Note: the PDK is modified. The flow below ran on IHP SG13G2 with a modified .lib file, in which the cells' delays, pin capacitances and power were randomly rescaled. The results are therefore not those of the original IHP SG13G2. The other PDK files (.lef, .gds, wire RC) are unchanged.

## src/rtl/mc_ctrl_if.sv

```systemverilog
// -----------------------------------------------------------------------------
// mc_ctrl_if : control-unit <-> datapath signal bundle for the multi-cycle MIPS
// controller.
//   master modport (controller):
//     inputs  OP, Funct (IR fields), Zero (ALU flag), mem_rdy (memory done)
//     outputs mem_req, PCWr, IRWr, RFWr, DMWr, BSel, WDSel, GPRSel, NPCOp,
//             EXTOp, ALUOp, state, illegal, instret
//   slave modport (datapath / memory side): same signals, opposite directions.
// -----------------------------------------------------------------------------
interface mc_ctrl_if #(
    parameter int ALUOP_W = 4,
    parameter int CNT_W   = 32
) ();
    logic [5:0]         OP;
    logic [5:0]         Funct;
    logic               Zero;
    logic               mem_rdy;
    logic               mem_req;
    logic               PCWr;
    logic               IRWr;
    logic               RFWr;
    logic               DMWr;
    logic               BSel;
    logic [1:0]         WDSel;
    logic [1:0]         GPRSel;
    logic [1:0]         NPCOp;
    logic [1:0]         EXTOp;
    logic [ALUOP_W-1:0] ALUOp;
    logic [2:0]         state;
    logic               illegal;
    logic [CNT_W-1:0]   instret;

    modport master (
        input  OP, Funct, Zero, mem_rdy,
        output mem_req, PCWr, IRWr, RFWr, DMWr, BSel, WDSel, GPRSel,
               NPCOp, EXTOp, ALUOp, state, illegal, instret
    );

    modport slave (
        output OP, Funct, Zero, mem_rdy,
        input  mem_req, PCWr, IRWr, RFWr, DMWr, BSel, WDSel, GPRSel,
               NPCOp, EXTOp, ALUOp, state, illegal, instret
    );
endinterface

```

## src/rtl/mc_ctrl.sv

```systemverilog
// -----------------------------------------------------------------------------
// mc_ctrl : multi-cycle MIPS control unit. Sequences every instruction through
// IF -> ID -> EX -> MEM -> WB and drives the datapath strobes/selects from the
// current state plus the IR-held OP/Funct (Mealy on Zero and mem_rdy).
// Ports:
//   clk  rising-edge clock
//   rst  asynchronous active-high reset
//   bus  mc_ctrl_if.master (IR fields, ALU flag, memory handshake, strobes,
//        selects, state, illegal flag, retired-instruction counter)
// Parameters: ALUOP_W (ALUOp width, >= 3), MEM_HS (1 = honour mem_rdy,
//             0 = single-cycle memory), CNT_W (instret width).
// Optional feature macro: CTRL_ILLEGAL_TRAP_EN -- illegal instructions trap to
//   the EXC state and set the sticky illegal flag; otherwise they retire as NOPs.
// -----------------------------------------------------------------------------
module mc_ctrl #(
    parameter int ALUOP_W = 4,
    parameter int MEM_HS  = 1,
    parameter int CNT_W   = 32
) (
    input  logic      clk,
    input  logic      rst,
    mc_ctrl_if.master bus
);
    typedef enum logic [2:0] {
        S_IF = 3'd0, S_ID = 3'd1, S_EX = 3'd2, S_MEM = 3'd3, S_WB = 3'd4, S_EXC = 3'd5
    } state_e;

    localparam logic [5:0] OP_R = 6'b000000, OP_J = 6'b000010, OP_JAL = 6'b000011,
                           OP_BEQ = 6'b000100, OP_BNE = 6'b000101, OP_ADDI = 6'b001000,
                           OP_SLTI = 6'b001010, OP_ANDI = 6'b001100, OP_ORI = 6'b001101,
                           OP_LUI = 6'b001111, OP_LW = 6'b100011, OP_SW = 6'b101011;
    localparam logic [5:0] FN_ADDU = 6'b100001, FN_SUBU = 6'b100011, FN_AND = 6'b100100,
                           FN_OR = 6'b100101, FN_NOR = 6'b100111, FN_SLT = 6'b101010,
                           FN_SRL = 6'b000010, FN_JR = 6'b001000;
    localparam logic [2:0] ALU_ADD = 3'd0, ALU_SUB = 3'd1, ALU_AND = 3'd2, ALU_OR = 3'd3,
                           ALU_NOR = 3'd4, ALU_SLT = 3'd5, ALU_SRL = 3'd6, ALU_PASSB = 3'd7;

    state_e           state_q, state_d;
    logic [CNT_W-1:0] instret_q, instret_d;

    logic       legal_s, is_r_s, is_j_s, is_jal_s, is_jr_s, is_br_s, is_bne_s, is_lw_s, is_sw_s;
    logic       ex_bsel_s;
    logic [1:0] ex_ext_s;
    logic [2:0] ex_alu_s;
    logic       rdy_s;

    logic       mem_req_s, pc_wr_s, ir_wr_s, rf_wr_s, dm_wr_s, bsel_s;
    logic [1:0] wdsel_s, gprsel_s, npcop_s, extop_s;
    logic [2:0] aluop_s;

    // With the handshake disabled every access completes in its first cycle.
    assign rdy_s = (MEM_HS != 0) ? bus.mem_rdy : 1'b1;

    // Instruction decode: class flags plus the EX-stage selects, which MEM/WB
    // reuse since OP/Funct stay stable from ID until the next fetch.
    always_comb begin
        legal_s   = 1'b1;
        is_r_s    = 1'b0;
        is_j_s    = 1'b0;
        is_jal_s  = 1'b0;
        is_jr_s   = 1'b0;
        is_br_s   = 1'b0;
        is_bne_s  = 1'b0;
        is_lw_s   = 1'b0;
        is_sw_s   = 1'b0;
        ex_bsel_s = 1'b1;
        ex_ext_s  = 2'd0;
        ex_alu_s  = ALU_ADD;
        case (bus.OP)
            OP_R: begin
                is_r_s    = 1'b1;
                ex_bsel_s = 1'b0;
                case (bus.Funct)
                    FN_ADDU: ex_alu_s = ALU_ADD;
                    FN_SUBU: ex_alu_s = ALU_SUB;
                    FN_AND:  ex_alu_s = ALU_AND;
                    FN_OR:   ex_alu_s = ALU_OR;
                    FN_NOR:  ex_alu_s = ALU_NOR;
                    FN_SLT:  ex_alu_s = ALU_SLT;
                    FN_SRL:  ex_alu_s = ALU_SRL;
                    FN_JR:   is_jr_s  = 1'b1;
                    default: legal_s  = 1'b0;
                endcase
            end
            OP_J:    is_j_s = 1'b1;
            OP_JAL:  is_jal_s = 1'b1;
            OP_BEQ:  begin is_br_s = 1'b1; ex_bsel_s = 1'b0; ex_ext_s = 2'd1; ex_alu_s = ALU_SUB; end
            OP_BNE:  begin is_br_s = 1'b1; is_bne_s = 1'b1; ex_bsel_s = 1'b0; ex_ext_s = 2'd1; ex_alu_s = ALU_SUB; end
            OP_ADDI: begin ex_ext_s = 2'd1; ex_alu_s = ALU_ADD; end
            OP_SLTI: begin ex_ext_s = 2'd1; ex_alu_s = ALU_SLT; end
            OP_ANDI: begin ex_ext_s = 2'd0; ex_alu_s = ALU_AND; end
            OP_ORI:  begin ex_ext_s = 2'd0; ex_alu_s = ALU_OR; end
            OP_LUI:  begin ex_ext_s = 2'd2; ex_alu_s = ALU_PASSB; end
            OP_LW:   begin is_lw_s = 1'b1; ex_ext_s = 2'd1; ex_alu_s = ALU_ADD; end
            OP_SW:   begin is_sw_s = 1'b1; ex_ext_s = 2'd1; ex_alu_s = ALU_ADD; end
            default: legal_s = 1'b0;
        endcase
    end

`ifdef CTRL_ILLEGAL_TRAP_EN
    logic illegal_q, illegal_d;
`endif

    // Next-state, per-state strobes/selects and retire counting.
    always_comb begin
        state_d   = state_q;
        mem_req_s = 1'b0;
        pc_wr_s   = 1'b0;
        ir_wr_s   = 1'b0;
        rf_wr_s   = 1'b0;
        dm_wr_s   = 1'b0;
        bsel_s    = 1'b0;
        wdsel_s   = 2'd0;
        gprsel_s  = 2'd0;
        npcop_s   = 2'd0;
        extop_s   = 2'd0;
        aluop_s   = ALU_ADD;
`ifdef CTRL_ILLEGAL_TRAP_EN
        illegal_d = illegal_q;
`endif
        case (state_q)
            S_IF: begin
                mem_req_s = 1'b1;
                if (rdy_s) begin
                    ir_wr_s = 1'b1;
                    pc_wr_s = 1'b1;
                    state_d = S_ID;
                end else begin
                    state_d = S_IF;
                end
            end
            S_ID: begin
                if (!legal_s) begin
`ifdef CTRL_ILLEGAL_TRAP_EN
                    state_d   = S_EXC;
                    illegal_d = 1'b1;
`else
                    state_d   = S_IF;
`endif
                end else if (is_j_s || is_jal_s) begin
                    pc_wr_s = 1'b1;
                    npcop_s = 2'd2;
                    if (is_jal_s) begin
                        rf_wr_s  = 1'b1;
                        gprsel_s = 2'd2;
                        wdsel_s  = 2'd2;
                    end else begin
                        rf_wr_s  = 1'b0;
                    end
                    state_d = S_IF;
                end else if (is_jr_s) begin
                    pc_wr_s = 1'b1;
                    npcop_s = 2'd3;
                    state_d = S_IF;
                end else begin
                    state_d = S_EX;
                end
            end
            S_EX: begin
                bsel_s  = ex_bsel_s;
                extop_s = ex_ext_s;
                aluop_s = ex_alu_s;
                if (is_br_s) begin
                    npcop_s = 2'd1;
                    // BNE takes the branch on !Zero, BEQ on Zero.
                    pc_wr_s = bus.Zero ^ is_bne_s;
                    state_d = S_IF;
                end else if (is_lw_s || is_sw_s) begin
                    state_d = S_MEM;
                end else begin
                    state_d = S_WB;
                end
            end
            S_MEM: begin
                mem_req_s = 1'b1;
                bsel_s    = ex_bsel_s;
                extop_s   = ex_ext_s;
                aluop_s   = ex_alu_s;
                dm_wr_s   = is_sw_s;
                if (rdy_s) begin
                    state_d = is_lw_s ? S_WB : S_IF;
                end else begin
                    state_d = S_MEM;
                end
            end
            S_WB: begin
                bsel_s   = ex_bsel_s;
                extop_s  = ex_ext_s;
                aluop_s  = ex_alu_s;
                rf_wr_s  = 1'b1;
                wdsel_s  = is_lw_s ? 2'd1 : 2'd0;
                gprsel_s = is_r_s ? 2'd1 : 2'd0;
                state_d  = S_IF;
            end
            S_EXC:   state_d = S_EXC;
            default: state_d = S_IF;
        endcase
        // Every return to fetch from another state retires one instruction.
        if ((state_d == S_IF) && (state_q != S_IF)) begin
            instret_d = instret_q + {{(CNT_W-1){1'b0}}, 1'b1};
        end else begin
            instret_d = instret_q;
        end
    end

    // State and retire counter registers.
    always_ff @(posedge clk or posedge rst) begin
        if (rst) begin
            state_q   <= S_IF;
            instret_q <= {CNT_W{1'b0}};
        end else begin
            state_q   <= state_d;
            instret_q <= instret_d;
        end
    end

`ifdef CTRL_ILLEGAL_TRAP_EN
    // Sticky illegal-instruction flag, cleared only by reset.
    always_ff @(posedge clk or posedge rst) begin
        if (rst) begin
            illegal_q <= 1'b0;
        end else begin
            illegal_q <= illegal_d;
        end
    end
    assign bus.illegal = illegal_q;
`else
    assign bus.illegal = 1'b0;
`endif

    // Strobes and the memory request are suppressed while reset is asserted so
    // an aborted instruction cannot write anything.
    assign bus.mem_req = mem_req_s & ~rst;
    assign bus.PCWr    = pc_wr_s & ~rst;
    assign bus.IRWr    = ir_wr_s & ~rst;
    assign bus.RFWr    = rf_wr_s & ~rst;
    assign bus.DMWr    = dm_wr_s & ~rst;
    assign bus.BSel    = bsel_s;
    assign bus.WDSel   = wdsel_s;
    assign bus.GPRSel  = gprsel_s;
    assign bus.NPCOp   = npcop_s;
    assign bus.EXTOp   = extop_s;
    assign bus.ALUOp   = ALUOP_W'(aluop_s);
    assign bus.state   = state_q;
    assign bus.instret = instret_q;
endmodule
```

## src/flat_wrapper.sv

```systemverilog
// flat-port wrapper written by rule: the top's interface ports become plain ports
module mc_ctrl_flat 
#(
    parameter int ALUOP_W = 4,
    parameter int MEM_HS  = 1,
    parameter int CNT_W   = 32
)
  (clk, rst, bus_OP, bus_Funct, bus_Zero, bus_mem_rdy, bus_mem_req, bus_PCWr, bus_IRWr, bus_RFWr, bus_DMWr, bus_BSel, bus_WDSel, bus_GPRSel, bus_NPCOp, bus_EXTOp, bus_ALUOp, bus_state, bus_illegal, bus_instret);
  mc_ctrl_if #(.ALUOP_W(ALUOP_W), .CNT_W(CNT_W)) bus_i ();
  input  logic clk;
  input  logic rst;
  input wire logic [$bits(bus_i.OP)-1:0] bus_OP;
  input wire logic [$bits(bus_i.Funct)-1:0] bus_Funct;
  input wire logic [$bits(bus_i.Zero)-1:0] bus_Zero;
  input wire logic [$bits(bus_i.mem_rdy)-1:0] bus_mem_rdy;
  output wire logic [$bits(bus_i.mem_req)-1:0] bus_mem_req;
  output wire logic [$bits(bus_i.PCWr)-1:0] bus_PCWr;
  output wire logic [$bits(bus_i.IRWr)-1:0] bus_IRWr;
  output wire logic [$bits(bus_i.RFWr)-1:0] bus_RFWr;
  output wire logic [$bits(bus_i.DMWr)-1:0] bus_DMWr;
  output wire logic [$bits(bus_i.BSel)-1:0] bus_BSel;
  output wire logic [$bits(bus_i.WDSel)-1:0] bus_WDSel;
  output wire logic [$bits(bus_i.GPRSel)-1:0] bus_GPRSel;
  output wire logic [$bits(bus_i.NPCOp)-1:0] bus_NPCOp;
  output wire logic [$bits(bus_i.EXTOp)-1:0] bus_EXTOp;
  output wire logic [$bits(bus_i.ALUOp)-1:0] bus_ALUOp;
  output wire logic [$bits(bus_i.state)-1:0] bus_state;
  output wire logic [$bits(bus_i.illegal)-1:0] bus_illegal;
  output wire logic [$bits(bus_i.instret)-1:0] bus_instret;
  assign bus_i.OP = bus_OP;
  assign bus_i.Funct = bus_Funct;
  assign bus_i.Zero = bus_Zero;
  assign bus_i.mem_rdy = bus_mem_rdy;
  assign bus_mem_req = bus_i.mem_req;
  assign bus_PCWr = bus_i.PCWr;
  assign bus_IRWr = bus_i.IRWr;
  assign bus_RFWr = bus_i.RFWr;
  assign bus_DMWr = bus_i.DMWr;
  assign bus_BSel = bus_i.BSel;
  assign bus_WDSel = bus_i.WDSel;
  assign bus_GPRSel = bus_i.GPRSel;
  assign bus_NPCOp = bus_i.NPCOp;
  assign bus_EXTOp = bus_i.EXTOp;
  assign bus_ALUOp = bus_i.ALUOp;
  assign bus_state = bus_i.state;
  assign bus_illegal = bus_i.illegal;
  assign bus_instret = bus_i.instret;
  mc_ctrl #(.ALUOP_W(ALUOP_W), .MEM_HS(MEM_HS), .CNT_W(CNT_W)) u_core (.clk(clk), .rst(rst), .bus(bus_i));
endmodule
```

## config.mk

```make
export PLATFORM = ihp-sg13g2
export DESIGN_NAME = mc_ctrl_flat
export DESIGN_NICKNAME = d
export VERILOG_FILES = /design/src/rtl/mc_ctrl_if.sv /design/src/rtl/mc_ctrl.sv /design/src/flat_wrapper.sv
export SDC_FILE = /design/constraint.sdc
export NUM_CORES = 1
export LEC_CHECK = 0
export ABC_AREA = 1
export ABC_CLOCK_PERIOD_IN_PS = 2000
export BUFFER_PORTS_ARGS = -buffer_cell sg13g2_buf_2
export CAP_MARGIN = 30
export CORE_MARGIN = 24
export CORE_UTILIZATION = 48
export CTS_CLUSTER_DIAMETER = 100
export DETAILED_ROUTE_END_ITERATION = 6
export LIB_FILES = /design/modified/sg13g2_stdcell_typ_1p20V_25C.lib
export PLACE_DENSITY = 0.8
export REMOVE_ABC_BUFFERS = 1
export SYNTH_ARGS = -nofsm -noshare
export SYNTH_HDL_FRONTEND = slang
export SYNTH_SLANG_ARGS = --single-unit
```

## constraint.sdc

```tcl
create_clock -name clk -period 2 [get_ports clk]
set_input_delay 0.4 -clock clk [delete_from_list [all_inputs] [get_ports clk]]
set_output_delay 0.4 -clock clk [all_outputs]
set_load 0.05 [all_outputs]
```

## ihp-sg13g2_excerpts/config.mk

```make
# Excerpt of ihp-sg13g2/config.mk
# A value set with ?= is a default, which the design's own settings replace.
export DONT_USE_CELLS += \
sg13g2_lgcp_1 \
sg13g2_sighold \
sg13g2_slgcp_1 \
sg13g2_dfrbp_2
export CORE_MARGIN ?= 17.5
export PLACE_DENSITY ?= 0.65
export MIN_ROUTING_LAYER    ?= Metal2
export MAX_ROUTING_LAYER    ?= Metal5
```

## ihp-sg13g2_excerpts/tech.lef

```lef
# Excerpt of ihp-sg13g2/lef/sg13g2_tech.lef
LAYER Metal2
  TYPE ROUTING ;
  DIRECTION VERTICAL ;
  PITCH 0.48 ;
  WIDTH 0.20 ;
END Metal2
LAYER Metal3
  TYPE ROUTING ;
  DIRECTION HORIZONTAL ;
  PITCH 0.42 ;
  WIDTH 0.20 ;
END Metal3
LAYER Metal4
  TYPE ROUTING ;
  DIRECTION VERTICAL ;
  PITCH 0.48 ;
  WIDTH 0.20 ;
END Metal4
LAYER Metal5
  TYPE ROUTING ;
  DIRECTION HORIZONTAL ;
  PITCH 0.42 ;
  WIDTH 0.20 ;
END Metal5
# Excerpt of ihp-sg13g2/lef/sg13g2_stdcell.lef
SITE CoreSite
  CLASS CORE ;
  SIZE 0.48 BY 3.78 ;
END CoreSite
```

## ihp-sg13g2_excerpts/setRC.tcl

```tcl
# Excerpt of ihp-sg13g2/setRC.tcl
# Resistance in kohm and capacitance in pF, per um of wire. Final timing uses extracted values instead.
set_layer_rc -layer Metal2 -resistance 2.53519E-03 -capacitance 1.69121E-04
set_layer_rc -layer Metal3 -resistance 1.54329E-03 -capacitance 1.82832E-04
set_layer_rc -layer Metal4 -resistance 6.31424E-04 -capacitance 1.66454E-04
set_layer_rc -layer Metal5 -resistance 6.84051E-04 -capacitance 8.57431E-05
set_wire_rc -signal -resistance 2.07259E-03 -capacitance 1.73072E-04
set_wire_rc -clock -resistance 2.48603E-03 -capacitance 1.44812E-04
```

## ihp-sg13g2_excerpts/modified/cells.lib

```liberty
/* Modified .lib (not the original IHP SG13G2 values) */
/* Excerpt of the modified library that the flow read. It holds, for a selection of cell families,
   the type with the most instances after synthesis of the first run. Some cells of the worst setup
   path after synthesis of the first run are included. Delay tables are given for some arcs of that
   path, cut to the rows and columns near its slews and loads. Of an arc's conditions, only those
   that set its delay on the path are kept. Further tables are examples, with their first few index
   points only. Other cells, attributes and tables are omitted. */
/* /design/modified/sg13g2_stdcell_typ_1p20V_25C.lib (modified) */
library (sg13g2_stdcell_typ_1p20V_25C) {
  delay_model : table_lookup;
  capacitive_load_unit (1,pf);
  leakage_power_unit : "1pW";
  time_unit : "1ns";
  voltage_unit : "1V";
  nom_voltage : 1.2;
  power_lut_template (POWER_7x7ds1) {
    variable_1 : input_transition_time;
    variable_2 : total_output_net_capacitance;
  }
  lu_table_template (TIMING_DELAY_7x7ds1) {
    variable_1 : input_net_transition;
    variable_2 : total_output_net_capacitance;
  }
  power_lut_template (passive_POWER_7x1ds1) {
    variable_1 : input_transition_time;
  }
  cell (sg13g2_a21oi_1) {
    area : 9.072;
    cell_leakage_power : 129.359;
    pin (Y) {
      direction : "output";
      function : "!((A1*A2)+B1)";
      max_capacitance : 0.3;
    }
    pin (A1) {
      direction : "input";
      capacitance : 0.00355643;
    }
    pin (A2) {
      direction : "input";
      capacitance : 0.0035984;
    }
    pin (B1) {
      direction : "input";
      capacitance : 0.00339638;
    }
  }
  cell (sg13g2_a221oi_1) {
    area : 14.5152;
    pin (Y) {
      direction : "output";
      function : "!((A1*A2)+(B1*B2)+C1)";
      max_capacitance : 0.3;
      timing () {
        related_pin : "C1";
        timing_sense : negative_unate;
        timing_type : combinational;
        when : "(A1 * !A2 * !B1 * !B2)";
        cell_fall (TIMING_DELAY_7x7ds1) {
          index_1 ("0.174, 0.3294");
          index_2 ("0.001, 0.0234");
          values ( \
            "0.0951374, 0.235828", \
            "0.121625, 0.314697" \
          );
        }
      }
    }
    pin (A1) {
      direction : "input";
      capacitance : 0.00350053;
    }
    pin (A2) {
      direction : "input";
      capacitance : 0.00354291;
    }
    pin (B1) {
      direction : "input";
      capacitance : 0.00345095;
    }
    pin (B2) {
      direction : "input";
      capacitance : 0.0035643;
    }
    pin (C1) {
      direction : "input";
      capacitance : 0.00336996;
    }
  }
  cell (sg13g2_and3_1) {
    area : 12.7008;
    cell_leakage_power : 143.729;
    pin (X) {
      direction : "output";
      function : "(A*B*C)";
      max_capacitance : 0.3;
      timing () {
        related_pin : "A";
        timing_sense : positive_unate;
        timing_type : combinational;
        cell_rise (TIMING_DELAY_7x7ds1) {
          index_1 ("0.0186, 0.0966, 0.174");
          index_2 ("0.001, 0.0234");
          values ( \
            "0.114174, 0.210195", \
            "0.154559, 0.251229", \
            "0.183958, 0.282578" \
          );
        }
      }
    }
    pin (A) {
      direction : "input";
      capacitance : 0.00251036;
    }
    pin (B) {
      direction : "input";
      capacitance : 0.00248927;
    }
    pin (C) {
      direction : "input";
      capacitance : 0.00249726;
    }
  }
  cell (sg13g2_buf_1) {
    area : 7.2576;
    cell_leakage_power : 165.475;
    pin (X) {
      direction : "output";
      function : "A";
      max_capacitance : 0.3;
      timing () {
        related_pin : "A";
        timing_sense : positive_unate;
        timing_type : combinational;
        cell_rise (TIMING_DELAY_7x7ds1) {
          index_1 ("0.0186, 0.0966");
          index_2 ("0.001, 0.0234");
          values ( \
            "0.0844915, 0.196036", \
            "0.141056, 0.253688" \
          );
        }
      }
    }
    pin (A) {
      direction : "input";
      capacitance : 0.00258026;
    }
  }
  cell (sg13g2_dfrbpq_1) {
    area : 48.9888;
    cell_leakage_power : 484.99;
    pin (Q) {
      direction : "output";
      function : "IQ";
      max_capacitance : 0.3;
      timing () {
        related_pin : "CLK";
        timing_sense : non_unate;
        timing_type : rising_edge;
        cell_rise (TIMING_DELAY_7x7ds1) {
          index_1 ("0.0186, 0.0966, 0.174");
          index_2 ("0.001, 0.0234, 0.039");
          values ( \
            "0.164128, 0.232634, 0.278116", \
            "0.203577, 0.272687, 0.318291", \
            "0.23053, 0.299513, 0.345105" \
          );
        }
      }
    }
    pin (CLK) {
      direction : "input";
      capacitance : 0.00274198;
      internal_power () {
        rise_power (passive_POWER_7x1ds1) {
          index_1 ("0.0186, 0.0966");
          values ( \
            "0.0132562, 0.0127926" \
          );
        }
      }
    }
    pin (D) {
      direction : "input";
      capacitance : 0.00140542;
    }
    pin (RESET_B) {
      direction : "input";
      capacitance : 0.00503579;
    }
    ff (IQ,IQN) {
      clear : "RESET_B'";
      clocked_on : "CLK";
      next_state : "D";
    }
  }
  cell (sg13g2_inv_1) {
    area : 5.4432;
    cell_leakage_power : 59.853;
    pin (Y) {
      direction : "output";
      function : "!(A)";
      max_capacitance : 0.3;
      timing () {
        related_pin : "A";
        timing_sense : negative_unate;
        timing_type : combinational;
        cell_rise (TIMING_DELAY_7x7ds1) {
          index_1 ("0.0186, 0.0966");
          index_2 ("0.001, 0.0234");
          values ( \
            "0.0292019, 0.120554", \
            "0.0565634, 0.180878" \
          );
        }
      }
    }
    pin (A) {
      direction : "input";
      capacitance : 0.00278143;
    }
  }
  cell (sg13g2_nand2_1) {
    area : 7.2576;
    cell_leakage_power : 124.306;
    pin (Y) {
      direction : "output";
      function : "!(A*B)";
      max_capacitance : 0.3;
      timing () {
        related_pin : "A";
        timing_sense : negative_unate;
        timing_type : combinational;
        cell_rise (TIMING_DELAY_7x7ds1) {
          index_1 ("0.0186, 0.0966, 0.174");
          index_2 ("0.039, 0.0648, 0.108");
          values ( \
            "0.148309, 0.229619, 0.365766", \
            "0.198692, 0.28056, 0.416637", \
            "0.243315, 0.328284, 0.465005" \
          );
        }
      }
    }
    pin (A) {
      direction : "input";
      capacitance : 0.00268391;
    }
    pin (B) {
      direction : "input";
      capacitance : 0.00276965;
    }
  }
  cell (sg13g2_nand3_1) {
    area : 9.072;
    pin (Y) {
      direction : "output";
      function : "!(A*B*C)";
      max_capacitance : 0.3;
      timing () {
        related_pin : "A";
        timing_sense : negative_unate;
        timing_type : combinational;
        cell_fall (TIMING_DELAY_7x7ds1) {
          index_1 ("0.0186, 0.0966");
          index_2 ("0.001, 0.0234");
          values ( \
            "0.0500797, 0.205477", \
            "0.0791395, 0.247472" \
          );
        }
      }
    }
    pin (A) {
      direction : "input";
      capacitance : 0.00267819;
    }
    pin (B) {
      direction : "input";
      capacitance : 0.00279883;
    }
    pin (C) {
      direction : "input";
      capacitance : 0.00277063;
    }
  }
  cell (sg13g2_nor2_1) {
    area : 7.2576;
    cell_leakage_power : 95.362;
    pin (Y) {
      direction : "output";
      function : "!(A+B)";
      max_capacitance : 0.3;
      timing () {
        related_pin : "B";
        timing_sense : negative_unate;
        timing_type : combinational;
        cell_rise (TIMING_DELAY_7x7ds1) {
          index_1 ("0.0186, 0.0966, 0.174");
          index_2 ("0.001, 0.0234, 0.039, 0.0648, 0.108");
          values ( \
            "0.0361526, 0.171242, 0.263137, 0.414307, 0.667527", \
            "0.0594847, 0.207252, 0.299249, 0.451001, 0.704648", \
            "0.0720877, 0.241178, 0.334488, 0.486168, 0.739749" \
          );
        }
      }
      internal_power () {
        related_pin : "B";
        rise_power (POWER_7x7ds1) {
          index_1 ("0.0186, 0.0966");
          index_2 ("0.001, 0.0234, 0.039");
          values ( \
            "0.00236173, 0.00280347, 0.00280612", \
            "0.00227354, 0.00253567, 0.00257322" \
          );
        }
      }
    }
    pin (A) {
      direction : "input";
      capacitance : 0.00285824;
    }
    pin (B) {
      direction : "input";
      capacitance : 0.00274392;
    }
  }
  cell (sg13g2_tielo) {
    area : 7.2576;
    cell_leakage_power : 81.5657;
    pin (L_LO) {
      direction : "output";
      function : "0";
    }
  }
  cell (sg13g2_xnor2_1) {
    area : 14.5152;
    cell_leakage_power : 171.395;
    pin (Y) {
      direction : "output";
      function : "!(A^B)";
      max_capacitance : 0.3;
      timing () {
        related_pin : "A";
        timing_sense : non_unate;
        timing_type : combinational;
        cell_rise (TIMING_DELAY_7x7ds1) {
          index_1 ("0.0186, 0.0966, 0.174");
          index_2 ("0.001, 0.0234, 0.039");
          values ( \
            "0.0783304, 0.268438, 0.39794", \
            "0.11799, 0.31476, 0.444786", \
            "0.142628, 0.354768, 0.485918" \
          );
        }
      }
      internal_power () {
        related_pin : "B";
        rise_power (POWER_7x7ds1) {
          index_1 ("0.0186, 0.0966");
          index_2 ("0.001, 0.0234");
          values ( \
            "0.00715919, 0.00712944", \
            "0.00685572, 0.00699761" \
          );
        }
      }
    }
    pin (A) {
      direction : "input";
      capacitance : 0.00612775;
    }
    pin (B) {
      direction : "input";
      capacitance : 0.00554626;
    }
  }
}
```

# results with the modified .lib
### Cells and area after synthesis of the first run, for the excerpt's cell types

Instances and area:

| library cell | count | area (um^2) |
|---|---|---|
| nor2_1 | 44 | 319.3 |
| dfrbpq_1 | 35 | 1714.6 |
| inv_1 | 35 | 190.5 |
| nand2_1 | 26 | 188.7 |
| xnor2_1 | 17 | 246.8 |
| nand3_1 | 16 | 145.2 |
| a21oi_1 | 3 | 27.2 |
| buf_1 | 3 | 21.8 |
| a221oi_1 | 2 | 29.0 |
| and3_1 | 1 | 12.7 |
| tielo | 1 | 7.3 |
| types not in the excerpt (17) | 83 | 894.4 |
| all cells | 266 | 3797.5 |

### Worst setup path after synthesis of the first run, arc by arc

Ideal clock, no wire load.

| launch | value |
|---|---|
| path kind | input port to output port |
| input arrival | 0.4000 ns |

Arc by arc:

| library cell | pins | edge in and out | slew at the input (ns) | fanout | load capacitance (pF) | arc delay (ns) |
|---|---|---|---|---|---|---|
| nor2_2 | A to Y | fall to rise | 0.0000 | 5 | 0.0165 | 0.0803 |
| nand3_1 | A to Y | rise to fall | 0.0850 | 2 | 0.0054 | 0.1071 |
| nor2_1 | B to Y | fall to rise | 0.0896 | 6 | 0.0170 | 0.1622 |
| nand4_1 | A to Y | rise to fall | 0.1649 | 2 | 0.0053 | 0.1570 |
| nand2_1 | A to Y | fall to rise | 0.1324 | 2 | 0.0535 | 0.2660 |
| a221oi_1 | C1 to Y | rise to fall | 0.2656 | 1 | 0.0027 | 0.1236 |
| nor2_1 | B to Y | fall to rise | 0.1298 | 1 | 0.0500 | 0.3791 |

| end of the path | value |
|---|---|
| arrival | 1.6752 ns |
| required time | 1.6000 ns |
| setup slack | -0.0752 ns |

# results with the modified .lib
==> results of run 1 <==
## state kept, by name, summed over array words and instances (netlist names)
signal / flops
u_core.bus.state: 3
u_core.bus.instret: 32
## worst paths after layout
| path | startpoint | endpoint | cells past startpoint |
|---|---|---|---|
| setup / recovery | u_core.bus.state[2] | bus_PCWr | 7 |
| max in group asynchronous | rst | u_core.bus.instret[5] | 3 |
| min in group asynchronous | rst | u_core.bus.state[2] | 2 |
| setup reg to reg | u_core.bus.state[2] | u_core.bus.instret[31] | 13 |
| hold reg to reg | u_core.bus.instret[29] | u_core.bus.instret[29] | 2 |
| hold / removal | bus_mem_rdy | u_core.bus.state[0] | 3 |
## timing repair
action	4_1_cts	5_1_grt
pin swaps	7	8
gates resized for setup	16	25
endpoints found under the setup margin	11	23
setup buffers	5	5
hold endpoints to repair	0	0
## cells in the final DEF, fill, tap and decap left out, types with 6 or more instances in the layout
cell type / instances
nor3_2: 9
buf_4: 14
nand2_1: 25
nand4_1: 9
buf_2: 62
buf_1: 42
xor2_1: 6
inv_1: 34
xnor2_1: 17
nand2_2: 7
nand3_1: 16
buf_8: 7
nor3_1: 23
nor2_2: 9
dfrbpq_2: 6
nor2_1: 40
nor2b_1: 8
dfrbpq_1: 29
## routing by layer
metal   global-route usage  vias to the layer above  share of wire
Metal1                   -                     1127              -
Metal2               0.175                      932           0.58
Metal3              0.0870                       52           0.39
Metal4            0.000472                        0          0.031
Metal5                   0                        -              0
## kinds of logic (layout without fill, tap and decap cells)
group	Yosys count	in the layout	synth area share
other	1	2	0.00191
AND/OR/NAND/NOR	156	156	0.367
AO/OA/AOI/OAI	7	7	0.0205
XOR/XNOR	23	23	0.0879
flip-flops	35	35	0.452
buffers and inverters	44	167	0.0712
## worst max-delay path, delay by kind of cell, from the launching register on
kind / cells / cell delay [ps]
simple gates: 4 / 650
buf+inv: 2 / 270
flops: 1 / 230
compound gates: 1 / 80
## power by group
part	switching [mW]	internal, mW
logic	0.324	0.201
clock network	0.168	0.270
registers	0.0599	1.25
total	0.553	1.72
## cell type report
class,instances,share of cell area
clock buffer,14,0.0343
multi-input combinational,186,0.360
tie,2,0.00283
timing repair buffer,112,0.215
sequential,35,0.337
inverter,41,0.0510
## synthesized netlist by cell type, types with 2 or more instances
| library cell | count |
|---|---|
| a21oi_1 | 3 |
| a221oi_1 | 2 |
| a22oi_1 | 2 |
| buf_1 | 3 |
| dfrbpq_1 | 35 |
| inv_1 | 35 |
| inv_2 | 4 |
| nand2_1 | 26 |
| nand2_2 | 6 |
| nand2b_1 | 4 |
| nand3_1 | 16 |
| nand4_1 | 9 |
| nor2_1 | 44 |
| nor2_2 | 5 |
| nor2b_1 | 8 |
| nor3_1 | 26 |
| nor3_2 | 6 |
| xnor2_1 | 17 |
| xor2_1 | 6 |
==> results.md, run 1 <==
* Failing checks: negative setup slack
* Via Count at 2111
* Metal3 Wirelength at 3470 um
* Worst path max stage delay at approximately 230 ps
* Slew Limit Headroom at 0.853
* Yosys top cell area share at 0.452
* Die area at approximately 19000 um^2
* CTS max path bufs at 2
* CP Capture Type: primary output
* Final Cell Area at just over 5000 um^2
* Post-DP HPWL at approximately 7000 um
* Area of the multi-input gates at 1850 um^2
* Register area share after synthesis at 0.452
* Post-Layout Cell Count at 390
* Area contributors post-synth: dfrbpq_1 45%, nor2_1 8.4%, xnor2_1 6.5%
* Type of origin of the critical path: flip-flop
* Share of cells above drive strength 1 at 0.321
* Worst-Skew Late Latency at between 400 and 500 ps
* First-pass GRT wire length at approximately 14000 um
* Reg2Reg Setup Slack at ~10 ps
* Setup TNS at -156 ps
* F_max at a little under 500 MHz
* Final WS setup at -62.7 ps
* Cells after synthesis at 266
* #FFs+latches synth at 35
* Hold WC Path Type: in -> reg
* Total CTS buffers at 9
* Cell Area, Synth at about 3800 um^2
* Max-slew violations at 0
* Worst-path clk slew at about 70 ps
* Worst Path Max Fanout at 4
* Critical Path RT at roughly 1600 ps
* Final min period at approximately 2100 ps
* Metal4 WL post-DR at around 280 um
* Yosys warnings at 1
* Total power at approximately 2.3 mW
* Final core area utilization at 0.694
* Pwr Density at ~440 nW/um^2
* H-tree depth at 3
* Worst-path cell with the longest stage delay: dfrbpq_2
* Tapcells at 0
* Final setup fails at 5
* Yosys cell types at 28
* DP Area at 4650 um^2
* Vias in the first global route at ~2100
* Kind of critical path: reg -> out
* Max cap viols at 0
* Core area at 7380 um^2
* Die extent in y at roughly 140 um
* Global route overflow at 0
* PortBufs at 67
* Nets@finish at roughly 400
* Area leader, netlist: dfrbpq_1
* Post-Route WL at between 8000 and 9000 um
* Horizontal die dimension at about 140 um
* Root Buffer Master: buf_4
* CTS tree: built
* # IOs at 70
* Avg Vias per Cell at roughly 5.4
* CTS sink cnt at 35
* CP arrival at roughly 1700 ps
* Max-fanout violation count at 0
* Iter 0 DRT Violations at 185
* VDD IR max at between 5000 and 6000 uV
* WL Metal2 at a little over 5000 um
* DP Worst Slack at -246 ps
* Filler cells at between 300 and 400
* Detail Route Antenna Nets at 0
* FP Rows at 22
* Final Cycle Share at 1.03
* Syn-to-layout area delta at 35.0%
* Final GP Congestion at 0.494
* Ys flop type: dfrbpq_1
* RSZ-0062 raised after global routing: yes
* Initial Utilization at 0.514
* Hold buffers post-CTS at 0
* Least-Margin Pin Slew at 370 ps
* Placed insts at between 300 and 400
* Number of remaining DRC errors at 0
* Outcome: finished, violations left
* Initial antenna violation count at 0
* Leak Pwr at 235 nW
* Drt wl/cell at around 23 um
* FF+latch area at 1730 um^2
* Worst Skew at just over 9 ps
* ANT cells at 0
* Hold_ws at roughly 310 ps
* Pre-antenna DRT Iters at 4
* Fin. Hold Viols at 0
* Largest net degree at the start of global routing at 9
* Avg Synthesized Cell Area at roughly 14 um^2
* Crit path cell chain: inv_4, and3_2, nand4_1, nand2_1, a221oi_1, nor2_1, buf_8
* GRT Overall Usage at 0.0632
Note: power is estimated with default switching activity, not from simulation.
==> run 2, diff against run 1 <==
Settings changed: CORE_ASPECT_RATIO from default to 0.6.
# results with the modified .lib
==> run 2 against run 1 <==
Routed wire length grew 6.6%. Largest power group unchanged. Register-to-register slack worse by 30 ps. Critical endpoint is now bus_ALUOp[2]. Setup slack got worse by 37 ps. The run still ends with negative setup slack unresolved. Largest cell class unchanged.
==> results.md, run 2 (synthesis results as in run 1) <==
* Pwr Density at ~430 nW/um^2
* Largest net degree at the start of global routing at 9
* Die area at 19000 um^2
* Initial Utilization at 0.515
* Via Count at 2166
* H-tree depth at 3
* Failing checks: negative setup slack
* F_max at about 480 MHz
* Post-Route WL at between 9000 and 10000 um
* Total CTS buffers at 9
* Initial antenna violation count at 0
* CP arrival at approximately 1700 ps
* ANT cells at 0
* Final GP Congestion at 0.515
* Final min period at roughly 2100 ps
* FP Rows at 17
* Worst Skew at ~7.6 ps
* Share of cells above drive strength 1 at 0.346
* Avg Vias per Cell at roughly 5.5
* Slew Limit Headroom at 0.841
* Global route overflow at 0
* Pre-antenna DRT Iters at 4
* Tapcells at 0
* Final setup fails at 13
* Max-slew violations at 0
* Leak Pwr at between 200 and 250 nW
* Placed insts at around 370
* Syn-to-layout area delta at 40.3%
* Total power at roughly 2.3 mW
* Core area at 7370 um^2
* Hold WC Path Type: in -> reg
* Iter 0 DRT Violations at roughly 130
* Least-Margin Pin Slew at 400 ps
* Die extent in y at between 100 and 150 um
* Fin. Hold Viols at 0
* Worst-Skew Late Latency at 420 ps
* Final Cell Area at about 5300 um^2
* Outcome: finished, violations left
* Worst-path clk slew at about 70 ps
* VDD IR max at ~5600 uV
* Horizontal die dimension at approximately 160 um
* Max-fanout violation count at 0
* Root Buffer Master: buf_4
* DP Worst Slack at -243 ps
* Post-Layout Cell Count at approximately 400
* PortBufs at 67
* CTS max path bufs at 2
* CTS tree: built
* Critical Path RT at around 1600 ps
* Vias in the first global route at 2147
* Most frequent cells in the layout: 61 x buf_2, 43 x buf_1, 39 x nor2_1, 31 x inv_1, 31 x dfrbpq_1
* DP Area at approximately 4700 um^2
* Detail Route Antenna Nets at 0
* GRT Overall Usage at 0.0631
* Number of remaining DRC errors at 0
* Hold buffers post-CTS at 0
* Worst Path Max Fanout at 5
* Drt wl/cell at about 24 um
* Kind of critical path: in -> out
* Nets@finish at 406
* Final core area utilization at 0.723
* Largest register FFs at 32
* CP Capture Type: primary output
* FF+latch area at 1720 um^2
* Filler cells at around 360
* Post-DP HPWL at between 7000 and 8000 um
* Final WS setup at -99.9 ps
* CTS sink cnt at 35
* First-pass GRT wire length at 13700 um
* # IOs at 70
* Type of origin of the critical path: input port
* Most common cell after layout, fill and taps aside: buf_2
* RSZ-0062 raised after global routing: yes
* Final Cycle Share at 1.05
* Max cap viols at 0
* Area of the multi-input gates at about 1900 um^2
[run 2: where the power goes]
| group | switching [mW] | internal, mW |
|---|---|---|
| combinational | 0.328 | 0.229 |
| clock | 0.165 | 0.270 |
| sequential | 0.0607 | 1.25 |
| total | 0.553 | 1.75 |
[run 2: through the flow]
stage               TNS [ps]  hold WS [ps]
floorplan               -398           448
global placement        -933           323
detailed placement     -2180           325
CTS                     -105           303
global route           -2280           330
finish                  -428           336
[run 2: timing repair]
| item | CTS | global route |
|---|---|---|
| setup buffers | 6 | 8 |
| gates resized for setup | 22 | 36 |
| cloned | 0 | 0 |
| endpoints found under the setup margin | 12 | 28 |
| pin swaps | 8 | 16 |
[run 2: path summary, 6_finish.rpt]
path | endpoint | slack (ps) | cells past startpoint | start
max reg2reg | u_core.bus.instret[31] | -20 | 15 | u_core.bus.state[1]
max in group asynchronous | u_core.bus.instret[7] | 840 | 3 | rst
max | bus_ALUOp[2] | -100 | 8 | bus_OP[5]
min | u_core.bus.state[0] | 340 | 3 | bus_mem_rdy
min in group asynchronous | u_core.bus.instret[20] | 620 | 2 | rst
min reg2reg | u_core.bus.instret[8] | 350 | 2 | u_core.bus.instret[8]
[run 2: cell type report]
cell class / count / area share
clock buffer: 14 / 0.0330
sequential: 35 / 0.323
timing repair buffer: 115 / 0.234
tie: 2 / 0.00272
inverter: 41 / 0.0514
multi-input combinational: 186 / 0.356
[run 2: critical path, stage by stage]
cell and delay [ps]:
buf_16 100, nor2_2 110, nand3_1 170, nor2_2 170, buf_1 210, a221oi_1 160
nor2_1 160, buf_8 230
[run 2: routing by layer]
metal   wire [um]  track usage
Metal5          0            0
Metal2       4930        0.142
Metal4        229      0.00164
Metal3       4330        0.111
==> run 3, diff against run 2 <==
Settings changed: ABC_AREA 1 to default, CORE_UTILIZATION 48 to 49, GPL_TIMING_DRIVEN from default to 0, PLACE_DENSITY 0.8 to 0.81.
# results with the modified .lib
==> run 3 against run 2 <==
Utilization is 2.3 points higher. Largest power group unchanged. Global-route usage is 1.5 points higher. Critical endpoint unchanged. Non-clock buffer count is 4 higher. The run still ends with negative setup slack unresolved. Sequential cell count stayed put.
==> results.md, run 3 <==
* Outcome: finished, violations left
* Failing checks: negative setup slack
* Register area share after synthesis at 0.415
* Sw Pwr at around 580 uW
* Max cap viols at 0
* Reg2reg path depth at 11
* CTS tree: built
* F_max at 467 MHz
* ANT cells at 0
* Fin. Hold Viols at 0
* #FFs+latches synth at 35
* Worst Path Max Fanout at 5
* CTS sink cnt at 35
* Avg Synthesized Cell Area at 15.8 um^2
* VDD IR max at about 8000 uV
* # IOs at 70
* GRT Overall Usage at 0.0781
* Largest register FFs at 32
* Setup TNS at -1430 ps
* CTS max path bufs at 2
* Total CTS buffers at 9
* Worst-Skew Late Latency at between 400 and 500 ps
* Cells after synthesis at roughly 260
* Share of cells above drive strength 1 at 0.367
* Number of remaining DRC errors at 0
* Horizontal die dimension at roughly 170 um
* Most frequent cell after synthesis: dfrbpq_1
* Type of origin of the critical path: input port
* Worst Skew at approximately 21 ps
* Nets@finish at approximately 390
* Worst-path clk slew at around 70 ps
* Final GP Congestion at slightly above 0.5
* Final setup fails at 25
* DP Area at roughly 4700 um^2
* Area contributors post-synth: dfrbpq_1 42%, xnor2_1 12%, nand4_1 6.1%
* Initial antenna violation count at 0
* Yosys top cell area share at 0.415
* Syn-to-layout area delta at 45.1%
* Pre-antenna DRT Iters at 4
* Root Buffer Master: buf_4
* Area of the multi-input gates at between 2000 and 2500 um^2
* FP Rows at 18
* Post-DP HPWL at 8090 um
* Int Pwr at ~1.8 mW
* Iter 0 DRT Violations at ~260
* Kind of critical path: in -> out
* Sw Ratio at 0.243
* Die area at 19800 um^2
* Pwr Density at between 300 and 400 nW/um^2
* Final min period at ~2100 ps
* H-tree depth at 3
* Vias in the first global route at 2383
* Ys flop type: dfrbpq_1
* PortBufs at 67
* Tapcells at 0
* Drt wl/cell at ~34 um
* Die extent in y at ~120 um
* CP arrival at between 1500 and 2000 ps
* Final Cycle Share at 1.07
* Core area at between 8000 and 9000 um^2
* Filler cells at a little under 300
* Post-Route WL at between 10000 and 15000 um
* Hold-critical path depth at 1
* Cell Area, Synth at between 4000 and 5000 um^2
* Hold WC Path Type: reg -> reg
* Least-Margin Pin Slew at around 400 ps
* Via Count at approximately 2600
* Seq pwr share at 0.542
* Max-slew violations at 0
* Placed insts at about 340
* First-pass GRT wire length at around 17000 um
* Detail Route Antenna Nets at 0
* CP Capture Type: primary output
* Clock share of power at 0.187
* Slew Limit Headroom at 0.844
* Avg Vias per Cell at about 6.9
* Final WS setup at -140 ps
* Global route overflow at 0
* Most frequent cells in the layout: 55 x buf_2, 33 x xnor2_1, 32 x dfrbpq_1, 27 x buf_8, 27 x buf_1
* RSZ-0062 raised after global routing: yes
* Post-Layout Cell Count at around 380
* Yosys cell types at 31
* Final core area utilization at 0.746
* FF+latch area at around 1700 um^2
* Leak Pwr at about 260 nW
* Synth top cells by count: 35 x dfrbpq_1, 33 x xnor2_1, 26 x nand3_1
* Max-fanout violation count at 0
* Gate power share at 0.271
* Initial Utilization at 0.514
* Final Cell Area at 5990 um^2
* DP Worst Slack at -1110 ps
* Largest net degree at the start of global routing at 9
* Area leader, netlist: dfrbpq_1
* Critical Path RT at approximately 1600 ps
* Most common cell after layout, fill and taps aside: buf_2
* Yosys warnings at 1
==> run 3: timing repair <==
| item | 4_1_cts | 5_1_grt |
|---|---|---|
| setup buffers | 18 | 14 |
| pin swaps | 17 | 38 |
| endpoints found under the setup margin | 48 | 44 |
| hold endpoints to repair | 0 | 0 |
| gates resized for setup | 82 | 47 |
| hold buffers | 0 | 0 |
==> run 3: power by group through the flow <==
stage / Clock, mW / Combinational [mW] / Sequential [mW]
floorplan: 0 / 0.171 / 1.41
global placement: 0 / 0.404 / 1.32
detailed placement: 0 / 0.452 / 1.31
CTS: 0.444 / 0.541 / 1.29
global route: 0.477 / 0.678 / 1.29
finish: 0.446 / 0.646 / 1.29
==> run 3: path summary, 6_finish.rpt <==
kind | start | endpoint | slack (ps)
worst max-delay path | bus_Funct[5] | bus_ALUOp[2] | -140
worst min-delay path | u_core.bus.instret[31] | u_core.bus.instret[31] | 330
worst max register to register | u_core.bus.state[1] | u_core.bus.instret[24] | -80
worst min register to register | u_core.bus.instret[31] | u_core.bus.instret[31] | 330
max in group asynchronous | rst | u_core.bus.instret[28] | 590
min in group asynchronous | rst | u_core.bus.state[1] | 860
==> run 3: cell type report <==
cell class,count,share of cell area
Clock buffer,14,0.0294
Multi-Input combinational cell,204,0.387
Inverter,7,0.00727
Sequential cell,35,0.287
Timing Repair Buffer,119,0.287
Tie cell,2,0.00242
==> run 3: stage by stage <==
stage	hold slack, ps	power [mW]
2_1_floorplan	476	1.58
3_3_place_gp	317	1.72
3_5_place_dp	316	1.76
4_1_cts	336	2.27
5_1_grt	374	2.45
6_report	334	2.38
==> run 3: kinds of logic after synthesis <==
logic type,share of synthesized area
xor gates and xnor gates,0.127
and+or+nand+nor,0.334
DFF,0.415
buffers and inverters,0.0558
other,0.00176
muxes,0.00439
AOI/OAI and AO/OA,0.0623
==> run 3: per-layer routing <==
layer   GRT usage  vias up  wire [um]
Metal4    0.00485        6        930
Metal3      0.115      170       5060
Metal2      0.205     1280       6750
Metal5          0        -         24
Metal1          -     1189          -
==> run 3: worst max-delay path, stage by stage <==
cell and delay (ps):
buf_16 100, xnor2_1 170, a22oi_1 190, o21ai_1 340, nand2_1 160, a21oi_2 160, buf_8 210
